--- config.mk ---
export PLATFORM = asap7
export DESIGN_NAME = radix4_sdf_buffer_ctrl
export DESIGN_NICKNAME = d
export VERILOG_FILES = /design/src/rtl/radix4_sdf_buffer_ctrl.sv
export SDC_FILE = /design/constraint.sdc
export NUM_CORES = 1
export LEC_CHECK = 0
export BUFFER_PORTS_ARGS = -buffer_cell BUFx4_ASAP7_75t_R
export CAP_MARGIN = 10
export CORE_ASPECT_RATIO = 1.2
export CORE_UTILIZATION = 61
export CORNER = WC
export CTS_CLUSTER_SIZE = 8
export DETAILED_ROUTE_END_ITERATION = 10
export PLACE_DENSITY = 0.85
export SLEW_MARGIN = 15
export SYNTH_ARGS = -nofsm -noshare
export SYNTH_HDL_FRONTEND = slang
export SYNTH_SLANG_ARGS = --single-unit
export TNS_END_PERCENT = 20
--- constraint.sdc ---
# times in ps, capacitances in fF
create_clock -name clock -period 770 [get_ports clock]
set_clock_uncertainty 20 [all_clocks]
set_input_delay 231 -clock clock [delete_from_list [all_inputs] [get_ports clock]]
set_output_delay 231 -clock clock [all_outputs]
set_load 0.5 [all_outputs]
--- src/rtl/radix4_sdf_buffer_ctrl.sv ---
// Sequencer for a single radix-4 SDF stage delay buffer.
// It accepts D/4 groups of four butterfly outputs and then drains the buffer
// one sample per accepted beat. The split flavours (MODE 0/1) insert a one-cycle
// rotate between the two drain phases. The plain and short flavours (MODE 2/3)
// drain in a single phase.
module radix4_sdf_buffer_ctrl #(
  parameter int DEPTH = 16,
  parameter int MODE  = 0
) (
  input  logic clock,
  input  logic reset,
  input  logic flush,
  input  logic in_valid,
  output logic in_ready,
  input  logic out_ready,
  output logic out_valid,
  output logic enable_write,
  output logic enable_read_first,
  output logic enable_read_last,
  output logic rotate,
  output logic busy,
  output logic frame_done
);

  localparam int Q  = DEPTH / 4;
  localparam int WW = $clog2(Q) + 1;
  localparam int RW = $clog2(DEPTH) + 1;

  // Reads before the rotate (R1) and after it (R2) for each buffer flavour.
  localparam int R1 = (MODE == 0) ? DEPTH / 2 :
                      (MODE == 2) ? DEPTH     : (3 * DEPTH) / 4;
  localparam int R2 = (MODE == 0) ? DEPTH / 2 :
                      (MODE == 1) ? DEPTH / 4 : 0;
  localparam bit HAS_ROT = (R2 > 0);

  localparam logic [WW-1:0] W_LAST  = WW'(Q - 1);
  localparam logic [RW-1:0] R1_LAST = RW'(R1 - 1);
  localparam logic [RW-1:0] R2_LAST = RW'((R2 > 0) ? R2 - 1 : 0);

  typedef enum logic [2:0] {
    S_IDLE,
    S_FILL,
    S_DRAIN_FIRST,
    S_ROTATE,
    S_DRAIN_LAST
  } state_t;

  state_t          state, state_nxt;
  logic [WW-1:0]   wcnt, wcnt_nxt;
  logic [RW-1:0]   rcnt, rcnt_nxt;
  logic            done_q, done_nxt;
  logic            abort;

  // A reset, or a flush that arrives in the middle of a frame, kills the
  // current cycle's strobes and sends the controller back to idle.
  assign abort = reset | (flush & (state != S_IDLE));

  // Register the state, the counters and the frame-done pulse.
  always_ff @(posedge clock) begin
    if (reset) begin
      state  <= S_IDLE;
      wcnt   <= '0;
      rcnt   <= '0;
      done_q <= 1'b0;
    end else begin
      state  <= state_nxt;
      wcnt   <= wcnt_nxt;
      rcnt   <= rcnt_nxt;
      done_q <= done_nxt;
    end
  end

  // Decode the strobes from the registered state and compute the next state.
  always_comb begin
    state_nxt         = state;
    wcnt_nxt          = wcnt;
    rcnt_nxt          = rcnt;
    done_nxt          = 1'b0;
    in_ready          = 1'b0;
    out_valid         = 1'b0;
    enable_read_first = 1'b0;
    enable_read_last  = 1'b0;
    rotate            = 1'b0;

    unique case (state)
      S_IDLE, S_FILL: in_ready = 1'b1;
      S_DRAIN_FIRST: begin
        out_valid         = 1'b1;
        enable_read_first = out_ready;
      end
      S_ROTATE:       rotate = HAS_ROT;
      S_DRAIN_LAST: begin
        out_valid        = HAS_ROT;
        enable_read_last = HAS_ROT & out_ready;
      end
      default: ;
    endcase

    if (abort) begin
      in_ready          = 1'b0;
      out_valid         = 1'b0;
      enable_read_first = 1'b0;
      enable_read_last  = 1'b0;
      rotate            = 1'b0;
      state_nxt         = S_IDLE;
      wcnt_nxt          = '0;
      rcnt_nxt          = '0;
    end else begin
      unique case (state)
        S_IDLE: begin
          if (in_valid) begin
            if (Q == 1) begin
              state_nxt = S_DRAIN_FIRST;
              wcnt_nxt  = '0;
            end else begin
              state_nxt = S_FILL;
              wcnt_nxt  = WW'(1);
            end
            rcnt_nxt = '0;
          end
        end
        S_FILL: begin
          if (in_valid) begin
            if (wcnt == W_LAST) begin
              state_nxt = S_DRAIN_FIRST;
              wcnt_nxt  = '0;
              rcnt_nxt  = '0;
            end else begin
              wcnt_nxt = wcnt + 1'b1;
            end
          end
        end
        S_DRAIN_FIRST: begin
          if (out_ready) begin
            if (rcnt == R1_LAST) begin
              rcnt_nxt = '0;
              if (HAS_ROT) begin
                state_nxt = S_ROTATE;
              end else begin
                state_nxt = S_IDLE;
                done_nxt  = 1'b1;
              end
            end else begin
              rcnt_nxt = rcnt + 1'b1;
            end
          end
        end
        S_ROTATE: begin
          state_nxt = S_DRAIN_LAST;
          rcnt_nxt  = '0;
        end
        S_DRAIN_LAST: begin
          if (out_ready) begin
            if (rcnt == R2_LAST) begin
              state_nxt = S_IDLE;
              rcnt_nxt  = '0;
              done_nxt  = 1'b1;
            end else begin
              rcnt_nxt = rcnt + 1'b1;
            end
          end
        end
        default: begin
          state_nxt = S_IDLE;
          wcnt_nxt  = '0;
          rcnt_nxt  = '0;
        end
      endcase
    end
  end

  assign enable_write = in_valid & in_ready;
  assign busy         = ~reset & (state != S_IDLE);
  assign frame_done   = done_q & ~reset;

endmodule

* Word-level counts from Yosys, hierarchy flattened
Index checks and enable logic that the tools add are counted.
Operators by class: add/sub/neg operators 2, eq/ne operators 14, mux-type cells 28, bitwise gates (word level) 9, reduce and logical (&&, ||, !) cells 10
Operators with widths (number):
- $mux W3 | 9
- $mux W5 | 5
- $pmux W3 S5 | 1
- $pmux W5 S3 | 1
- $ne A2 B2 Y1 const B | 7
- $mux W1 | 11
- $eq A3 B2 Y1 const B | 3
- $pmux W3 S3 | 1
- $reduce_and A7 Y1 | 1
- $reduce_or A2 Y1 | 3
- $add A5 B1 Y5 const B | 1
- $eq A5 B3 Y1 const B | 1
- $and A1 B1 Y1 | 4
- $not A1 Y1 | 4
- $reduce_and A4 Y1 | 1
- $reduce_or A4 Y1 | 1
- $add A3 B1 Y3 const B | 1
- $eq A3 B1 Y1 const B | 1
- $eq A3 B3 Y1 const B | 1
- $logic_not A3 Y1 | 1
- $reduce_and A3 Y1 | 1
- $reduce_bool A3 Y1 | 1
- $reduce_or A3 Y1 | 1
- $ne A2 B1 Y1 const B | 1
- $or A1 B1 Y1 | 1
Word-level totals: register bits after elaboration 12, input bits 5, output and inout port bits 8, word-level logic and storage cells 67

* Depth between registers and ports, before layout
Gate-level depths: netlist of run 1.
depth after elaboration 5, mapped depth 7, depth with buffers taken out 4

* Least setup slack after synthesis of run 1
Ideal clock, no wire load.
kind input to output, start point input reset, end point output enable_read_first, arrival 369.9 ps, required time 519.0 ps, setup slack 149.1 ps, stages 4, buffers on the path 1, cells stage by stage INVx1 > OA21x2 > BUFx2 > AND4x1
Between the ends: word-level cells in the longest chain between the ends 2
RTL lines:
- start: declaration | RTL line 11 | input logic reset,
- $or A1 B1 Y1 | RTL line 56 | assign abort = reset | (flush & (state != S_IDLE));
- $mux W1 | RTL line 99 | if (abort) begin
- end: declaration | RTL line 18 | output logic enable_read_first,
Every way passes these cells.

* Final worst setup path of run 1
start point input reset, end point output enable_read_last
Between the ends: word-level cells in the longest chain between the ends 2
RTL lines:
- $or A1 B1 Y1 | RTL line 56
- $mux W1 | RTL line 99
- end: declaration | RTL line 19 | output logic enable_read_last,
Every way passes these cells.

==> metrics.txt, run 1 <==
die height ~6.9 µm; htree depth 1; Hold Buf Count CTS 0; Cell Rows 17; CP Data Required Time 519 ps; Post-Synthesis Cell Area approximately 12 µm²; clock sink total 12; largest fanout on the critical path 22; Clock Latency Late Sink 60 ps; Cell Chain, Critical Path BUFx4 > INVx1 > OA21x2 > AND5x2 > BUFx4; Vias approximately 930; clock power share 12.9%; async set-reset flop share out of synthesis 0%; largest net degree at the start of global routing 23; min Tclk post-route 721 ps; Final Max Slew Viols 0; TNS Setup 0 ps; final wirelength 217 µm; switching share of power 38.0%; Arr. time, crit path around 470 ps; power density over the cells about 4200 mW/mm²; I/O Buffers 12; Internal about 0.000036 W; Setup crit start kind input pin; wire per inst 1.50 µm; core area between 15 and 20 µm²; Worst-Margin Slew around 130 ps; Setup WS post-layout 49.0 ps; Setup Buffers After CTS 0; crit end category output port; TritonCTS clock tree done; Iter 0 DRT Violations 16; die width slightly above 6 µm; most frequent cells in the layout AND3x1 (14), INVx1 (13), DFFHQNx1 (12), BUFx4 (12), OR3x1 (8); dpl ws 50.4 ps; setup repair after global routing missed its margin no; combinational share of power between 50% and 60%; fmax between 1 and 1.5 GHz; Final Hold Fails 0; Ys Warns 1; Fill cells about 110; commonest non-fill, non-tap cell in the layout AND3x1; Layout area overhead 12.7%; share of cells above drive strength 1 between 30% and 40%; vias in the first global route 864; CP max stage delay approximately 74 ps; Sw Pwr 0.0000222 W; Slew headroom between 50% and 60%; Initial Util 66.7%; Sequential Area approximately 3.5 µm²; CTS resizes 0; VDD IR-drop max 1.55 mV; clk slew on worst S/H paths between 30 and 40 ps; Reg power frac between 30% and 40%; io pins 13; DPL Wire Length approximately 160 µm; total gr overflow 0; leakage power between 150 and 200 nW; DRC 0; first-pass GRT wire length between 300 and 400 µm; diode count 0; total iterations of the first detailed-routing run 2; Seq/Total Area, Yosys between 20 and 30%; status finished clean; syn nets 107; Period Utilization, post-route roughly 94%; Multi-input gate area a little over 7 µm²; Setup Crit Path Kind input pin to output port; setup violators final 0; antenna-violating nets left 0; Post-layout nets between 100 and 150; root buffer cell BUFx2; clk buf depth 2; max_cap viols 0; Tot GR Track Use 7.02%; predominant post-synthesis flop cell DFFHQNx1; synth unique cells 27; hold crit path type register to register; CP most frequent cell BUFx4; GPL Wtd Cong between 0.5 and 0.6; vias per inst 6.43; CTS Buf Count 3; Max stage delay cell, worst path OA21x2; Post-Synthesis Cells ~100; syn_area_per_cell 0.122 µm²; die area 42.4 µm²; FF+latch count, synth 12
[cells in the mapped netlist, types with 3 or more instances]
library cell | count | area share (%)
AOI21x1 | 3 | 2.8
OR3x1 | 8 | 5.6
OA211x2 | 4 | 3.8
AND3x1 | 14 | 9.9
INVx1 | 13 | 4.6
AND2x2 | 6 | 4.2
NAND2x1 | 4 | 2.8
OA21x2 | 3 | 2.5
BUFx6f | 4 | 4.7
DFFHQNx1 | 12 | 28
AO21x1 | 4 | 2.8
AND4x1 | 4 | 3.3
AO32x1 | 3 | 2.8
NOR2x1 | 3 | 2.1
[critical path, delay by kind of cell]
family | cells | cell delay (ps)
buf+inv | 3 | 89
compound gates | 1 | 74
simple gates | 1 | 74
[registers in the layout, indices dropped and copies added (netlist names)]
signal / count
done_q: 1
rcnt: 5
state: 3
wcnt: 3
[area by class of cell]
cell class / instances / area share [%]
clock buffers: 3 / 1.57
inverters: 13 / 4.07
multi-input cells: 68 / 51.9
flip-flops and latches: 12 / 25.1
well taps: 34 / 7.10
repair buffers: 15 / 10.3
[kinds of logic after synthesis]
logic type	after synthesis	synth area share, %
AO/OA/AOI/OAI	20	19.4
XOR/XNOR	1	1.29
buffers and inverters	22	13.3
flip-flops	12	28.2
AND/OR/NAND/NOR	47	37.8
[path summary, 6_finish.rpt]
kind	startpoint	to	slack, ps	cells past startpoint
max	reset	enable_read_last	49	5
min	wcnt[2]$_SDFFE_PP0P_	wcnt[2]$_SDFFE_PP0P_	71	2
max reg2reg	state[2]$_SDFFE_PP0P_	rcnt[4]$_SDFFE_PP0P_	360	5
min reg2reg	wcnt[2]$_SDFFE_PP0P_	wcnt[2]$_SDFFE_PP0P_	71	2
[metal layers]
metal  routed length [µm]  global-route usage [%]  part of all wire (%)
M7                      0                       0                     0
M6                      0                       0                     0
M5                      6                    3.17                   2.8
M4                     25                    3.43                    12
M3                    102                    12.3                    47
M2                     83                    16.0                    38
[power groups by stage]
stage / Sequential [W] / Clock [W] / Combinational [W]
after floorplan: 0.0000196 / 0 / 0.0000296
final: 0.0000192 / 0.00000755 / 0.0000316
after global routing: 0.0000193 / 0.00000813 / 0.0000332
after detailed placement: 0.0000198 / 0 / 0.0000313
after global placement: 0.0000197 / 0 / 0.0000312
after CTS: 0.0000192 / 0.00000772 / 0.0000314
[stage by stage]
stage	instance area [µm²]	instances	hold WS [ps]	total power [W]	utilization, %
floorplan	12.4	102	67.5	0.0000492	-
global placement	13.7	142	69.8	0.0000509	74.0
detailed placement	13.7	142	70.9	0.0000511	74.0
CTS	14.0	145	71.4	0.0000583	75.1
global route	14.0	145	75.5	0.0000606	75.1
finish	14.0	145	71.0	0.0000584	75.1
Power figures use the tool's default switching activity.
==> inputs of run 2 (changes only) <==
--- a/config.mk
+++ b/config.mk
@@ -8,12 +8,12 @@
 export BUFFER_PORTS_ARGS = -buffer_cell BUFx4_ASAP7_75t_R
 export CAP_MARGIN = 10
 export CORE_ASPECT_RATIO = 1.2
-export CORE_UTILIZATION = 61
+export CORE_UTILIZATION = 63
 export CORNER = WC
+export CTS_BUF_LIST = BUFx8_ASAP7_75t_R
 export CTS_CLUSTER_SIZE = 8
 export DETAILED_ROUTE_END_ITERATION = 10
-export PLACE_DENSITY = 0.85
-export SLEW_MARGIN = 15
+export PLACE_DENSITY = 0.87
 export SYNTH_ARGS = -nofsm -noshare
 export SYNTH_HDL_FRONTEND = slang
 export SYNTH_SLANG_ARGS = --single-unit
==> metrics.txt, run 2 (same netlist as run 1, synthesis figures left out) <==
GPL Wtd Cong between 0.4 and 0.5; Final Hold Fails 0; min Tclk post-route about 730 ps; leakage power 182 nW; M3 wire length between 100 and 150 µm; vias in the first global route approximately 860; Iter 0 DRT Violations 18; crit end category output port; die width roughly 6.0 µm; power density over the cells about 4700 mW/mm²; status finished clean; Clock Latency Late Sink 60 ps; hold crit path type register to register; TritonCTS clock tree done; htree depth 1; routed length on M2 84 µm; commonest non-fill, non-tap cell in the layout AND3x1; Setup Buffers After CTS 0; Sequential Area 3.50 µm²; Vias between 900 and 1,000; Min Hold Slack 71.0 ps; biggest regs rcnt: 5 flops, state: 3 flops, wcnt: 3 flops; Slew headroom a little over half; CTS resizes 0; io pins 13; share of cells above drive strength 1 about 32%; core area approximately 18 µm²; setup violators final 0; Setup crit start kind input pin; final wirelength between 200 and 250 µm; DRC 0; root buffer cell BUFx8; CTS Buf Count 3; die height just under 7 µm; clk slew on worst S/H paths around 17 ps; Cell Chain, Critical Path BUFx4 > INVx1 > OA21x2 > AND5x2 > BUFx4; Worst-Margin Slew about 150 ps; die area ~41 µm²; Max stage delay cell, worst path OA21x2; Layout area overhead 15.2%; clock sink total 12; CP Data Required Time 519 ps; Hold Buf Count CTS 0; wire per inst about 1.5 µm; diode count 0; total gr overflow 0; vias per inst a little under 7; CP most frequent cell BUFx4; most frequent cells in the layout AND3x1 (14), INVx1 (13), DFFHQNx1 (12), BUFx4 (12), OR3x1 (8); largest net degree at the start of global routing 23; Multi-input gate area between 7 and 8 µm²; max reg flops 5; Setup Crit Path Kind input pin to output port; TNS Setup 0 ps; Final Max Slew Viols 0; largest reg by FF count rcnt; Period Utilization, post-route 94.6%; Fill cells 96; max_cap viols 0; M4 Routed Length 21 µm; Post-layout nets between 100 and 150; largest fanout on the critical path 22; Tot GR Track Use 6.75%; Cell Rows 17; antenna-violating nets left 0; fmax between 1 and 1.5 GHz; I/O Buffers 12; setup repair after global routing missed its margin no; total iterations of the first detailed-routing run 2; Initial Util between 60 and 70%; VDD IR-drop max 1.76 mV; CP max stage delay around 76 ps; clk buf depth 2; DPL Wire Length approximately 160 µm; Arr. time, crit path roughly 480 ps; first-pass GRT wire length 361 µm
## run 2: cell types whose count changed in the layout (fill, tap and decap cells not counted)
cell / delta
BUFx2: -3
BUFx8: +3
## run 2: where the power goes
group / total, W / switching (W) / leakage [nW] / internal [W]
registers: 0.0000194 / 0.00000133 / 30.8 / 0.0000180
clock network: 0.0000151 / 0.00000474 / 9.90 / 0.0000103
logic: 0.0000320 / 0.0000168 / 141 / 0.0000150
total: 0.0000664 / 0.0000229 / 182 / 0.0000434
## run 2: worst paths after layout
path                         startpoint  cells after the start                   end  slack, ps
setup / recovery                  reset                      5      enable_read_last         42
hold / removal     wcnt[2]$_SDFFE_PP0P_                      2  wcnt[2]$_SDFFE_PP0P_         71
setup reg to reg  state[0]$_SDFFE_PP0P_                      4  rcnt[4]$_SDFFE_PP0P_        365
hold reg to reg    wcnt[2]$_SDFFE_PP0P_                      2  wcnt[2]$_SDFFE_PP0P_         71
## run 2: routing by layer
metal	track usage, %	vias to the layer above	share of wire (%)
M1	-	381	-
M2	15.5	539	38
M3	12.4	65	49
M4	2.10	9	9.4
M5	3.30	0	3.1
M6	0	0	0
M7	0	-	0
## run 2: area by class of cell
cell class	count	share of cell area (%)
Inverter	13	3.98
Multi-Input combinational cell	68	50.8
Clock buffer	3	3.68
Sequential cell	12	24.5
Timing Repair Buffer	15	10.1
Tap cell	34	6.95
## run 2: through the flow
stage          instances  setup WS (ps)  cell area (µm²)  util [%]  total power, W
2_1_floorplan        102            149             12.4         -       0.0000492
3_3_place_gp         142           52.4             13.7      75.0       0.0000509
3_5_place_dp         142           48.7             13.7      75.0       0.0000512
4_1_cts              145           45.3             14.3      77.8       0.0000664
5_1_grt              145           37.6             14.3      77.8       0.0000684
6_report             145           41.5             14.3      77.8       0.0000664
## run 2: critical path, delay by kind of cell
kind            cells  cell delay (ps)
buf+inv             3               92
compound gates      1               76
simple gates        1               74
==> inputs of run 3 (changes only) <==
--- a/config.mk
+++ b/config.mk
@@ -5,7 +5,7 @@
 export SDC_FILE = /design/constraint.sdc
 export NUM_CORES = 1
 export LEC_CHECK = 0
-export BUFFER_PORTS_ARGS = -buffer_cell BUFx4_ASAP7_75t_R
+export BUFFER_PORTS_ARGS = -buffer_cell BUFx3_ASAP7_75t_R
 export CAP_MARGIN = 10
 export CORE_ASPECT_RATIO = 1.2
 export CORE_UTILIZATION = 63
@@ -13,6 +13,7 @@
 export CTS_BUF_LIST = BUFx8_ASAP7_75t_R
 export CTS_CLUSTER_SIZE = 8
 export DETAILED_ROUTE_END_ITERATION = 10
+export HOLD_SLACK_MARGIN = 15.0
 export PLACE_DENSITY = 0.87
 export SYNTH_ARGS = -nofsm -noshare
 export SYNTH_HDL_FRONTEND = slang
==> metrics.txt, run 3 (same netlist as run 1, synthesis figures left out) <==
status finished clean; leakage power ~180 nW; clk slew on worst S/H paths about 17 ps; max reg flops 5; CP max stage delay 75 ps; setup repair after global routing missed its margin no; setup violators final 0; first-pass GRT wire length around 350 µm; Layout area overhead 14.6%; hold crit path type register to register; Setup crit start kind input pin; vias in the first global route around 840; TNS Setup 0 ps; Design Power a little under 0.00007 W; Period Utilization, post-route 90.8%; largest net degree at the start of global routing 23; fin area 14.2 µm²; Final Max Slew Viols 0; TritonCTS clock tree done; crit end category output port; Tot GR Track Use around 6.6%; Slew headroom a little under three fifths; switching share of power between 30% and 40%; commonest non-fill, non-tap cell in the layout AND3x1; antenna-violating nets left 0; Cell Rows 17; Internal 0.0000461 W; min Tclk post-route ~700 ps; total iterations of the first detailed-routing run 3; Placed Instance Area around 14 µm²; final wirelength between 200 and 250 µm; Final Hold Fails 0; Vias between 900 and 1,000; wire per inst ~1.5 µm; biggest regs rcnt: 5 flops, state: 3 flops, wcnt: 3 flops; root buffer cell BUFx8; Max stage delay cell, worst path OA21x2; diode count 0; Reg power frac 29.3%; I/O Buffers 12; io pins 13; largest fanout on the critical path 22; DPL Wire Length 156 µm; largest reg by FF count rcnt; CP Data Required Time 519 ps; combinational share of power 43.4%; htree depth 1; clock sink total 12; clk buf depth 2; Hold Buf Count CTS 0; CP most frequent cell BUFx3; dpl ws 71.0 ps; Cell Chain, Critical Path BUFx3 > INVx1 > OA21x2 > AND5x2 > BUFx3; core area between 15 and 20 µm²; Post-layout nets ~120; CTS Buf Count 3; most frequent cells in the layout AND3x1 (14), INVx1 (13), DFFHQNx1 (12), BUFx3 (12), OR3x1 (8); die area 41.5 µm²; max_cap viols 0; CTS resizes 0; GPL Wtd Cong roughly 0.48; fmax approximately 1.4 GHz; power density over the cells approximately 4900 mW/mm²; DRC 0; share of cells above drive strength 1 between 30% and 40%; Setup Buffers After CTS 0; Iter 0 DRT Violations 39; Worst-Margin Slew ~140 ps; clock power share 27.3%; Setup WS post-layout about 71 ps; Initial Util 67.6%; die height approximately 7 µm; VDD IR-drop max 2.02 mV; Clock Latency Late Sink between 60 and 70 ps; Sw Pwr between 0.00002 and 0.000025 W; Min Hold Slack just over 70 ps; total gr overflow 0; Arr. time, crit path approximately 450 ps; Setup Crit Path Kind input pin to output port; die width roughly 6.0 µm; vias per inst 6.28
## run 3: cell type report
cell class | count | area [µm²]
multi-input combinational | 68 | 7.25
fill | 97 | 4.14
sequential | 12 | 3.50
timing repair buffer | 14 | 1.20
tap | 34 | 0.991
clock buffer | 4 | 0.700
inverter | 13 | 0.569
## run 3: metal layers
metal / track usage (%) / vias up / routed length, µm
M1: - / 380 / -
M2: 15.0 / 482 / 81
M3: 12.2 / 42 / 106
M4: 2.00 / 7 / 19
M5: 3.20 / 0 / 6
M6: 0 / 0 / 0
M7: 0 / - / 0
## run 3: through the flow
step                cells  utilization [%]
floorplan             102                -
global placement      141             73.6
detailed placement    141             73.6
CTS                   145             77.4
global route          145             77.4
finish                145             77.4
## run 3: power groups by stage
stage                     clock [W]  sequential (W)  combinational, W
after floorplan                   0       0.0000196         0.0000296
after global placement            0       0.0000206         0.0000295
after detailed placement          0       0.0000206         0.0000299
after CTS                 0.0000191       0.0000202         0.0000301
after global routing      0.0000195       0.0000204         0.0000316
final                     0.0000188       0.0000202         0.0000300
## run 3: final timing paths
check,startpoint,endpoint,slack [ps],cells after the start
setup / recovery,reset,enable_read_last,71,5
hold / removal,wcnt[2]$_SDFFE_PP0P_,wcnt[2]$_SDFFE_PP0P_,71,2
setup reg to reg,state[1]$_SDFFE_PP0P_,done_q$_SDFF_PP0_,345,4
hold reg to reg,wcnt[2]$_SDFFE_PP0P_,wcnt[2]$_SDFFE_PP0P_,71,2
## run 3: worst max-delay path, delay by kind of cell
family | cells | cell delay (ps)
AND/OR/NAND/NOR | 1 | 74
AO/OA/AOI/OAI | 1 | 75
buffers and inverters | 3 | 67
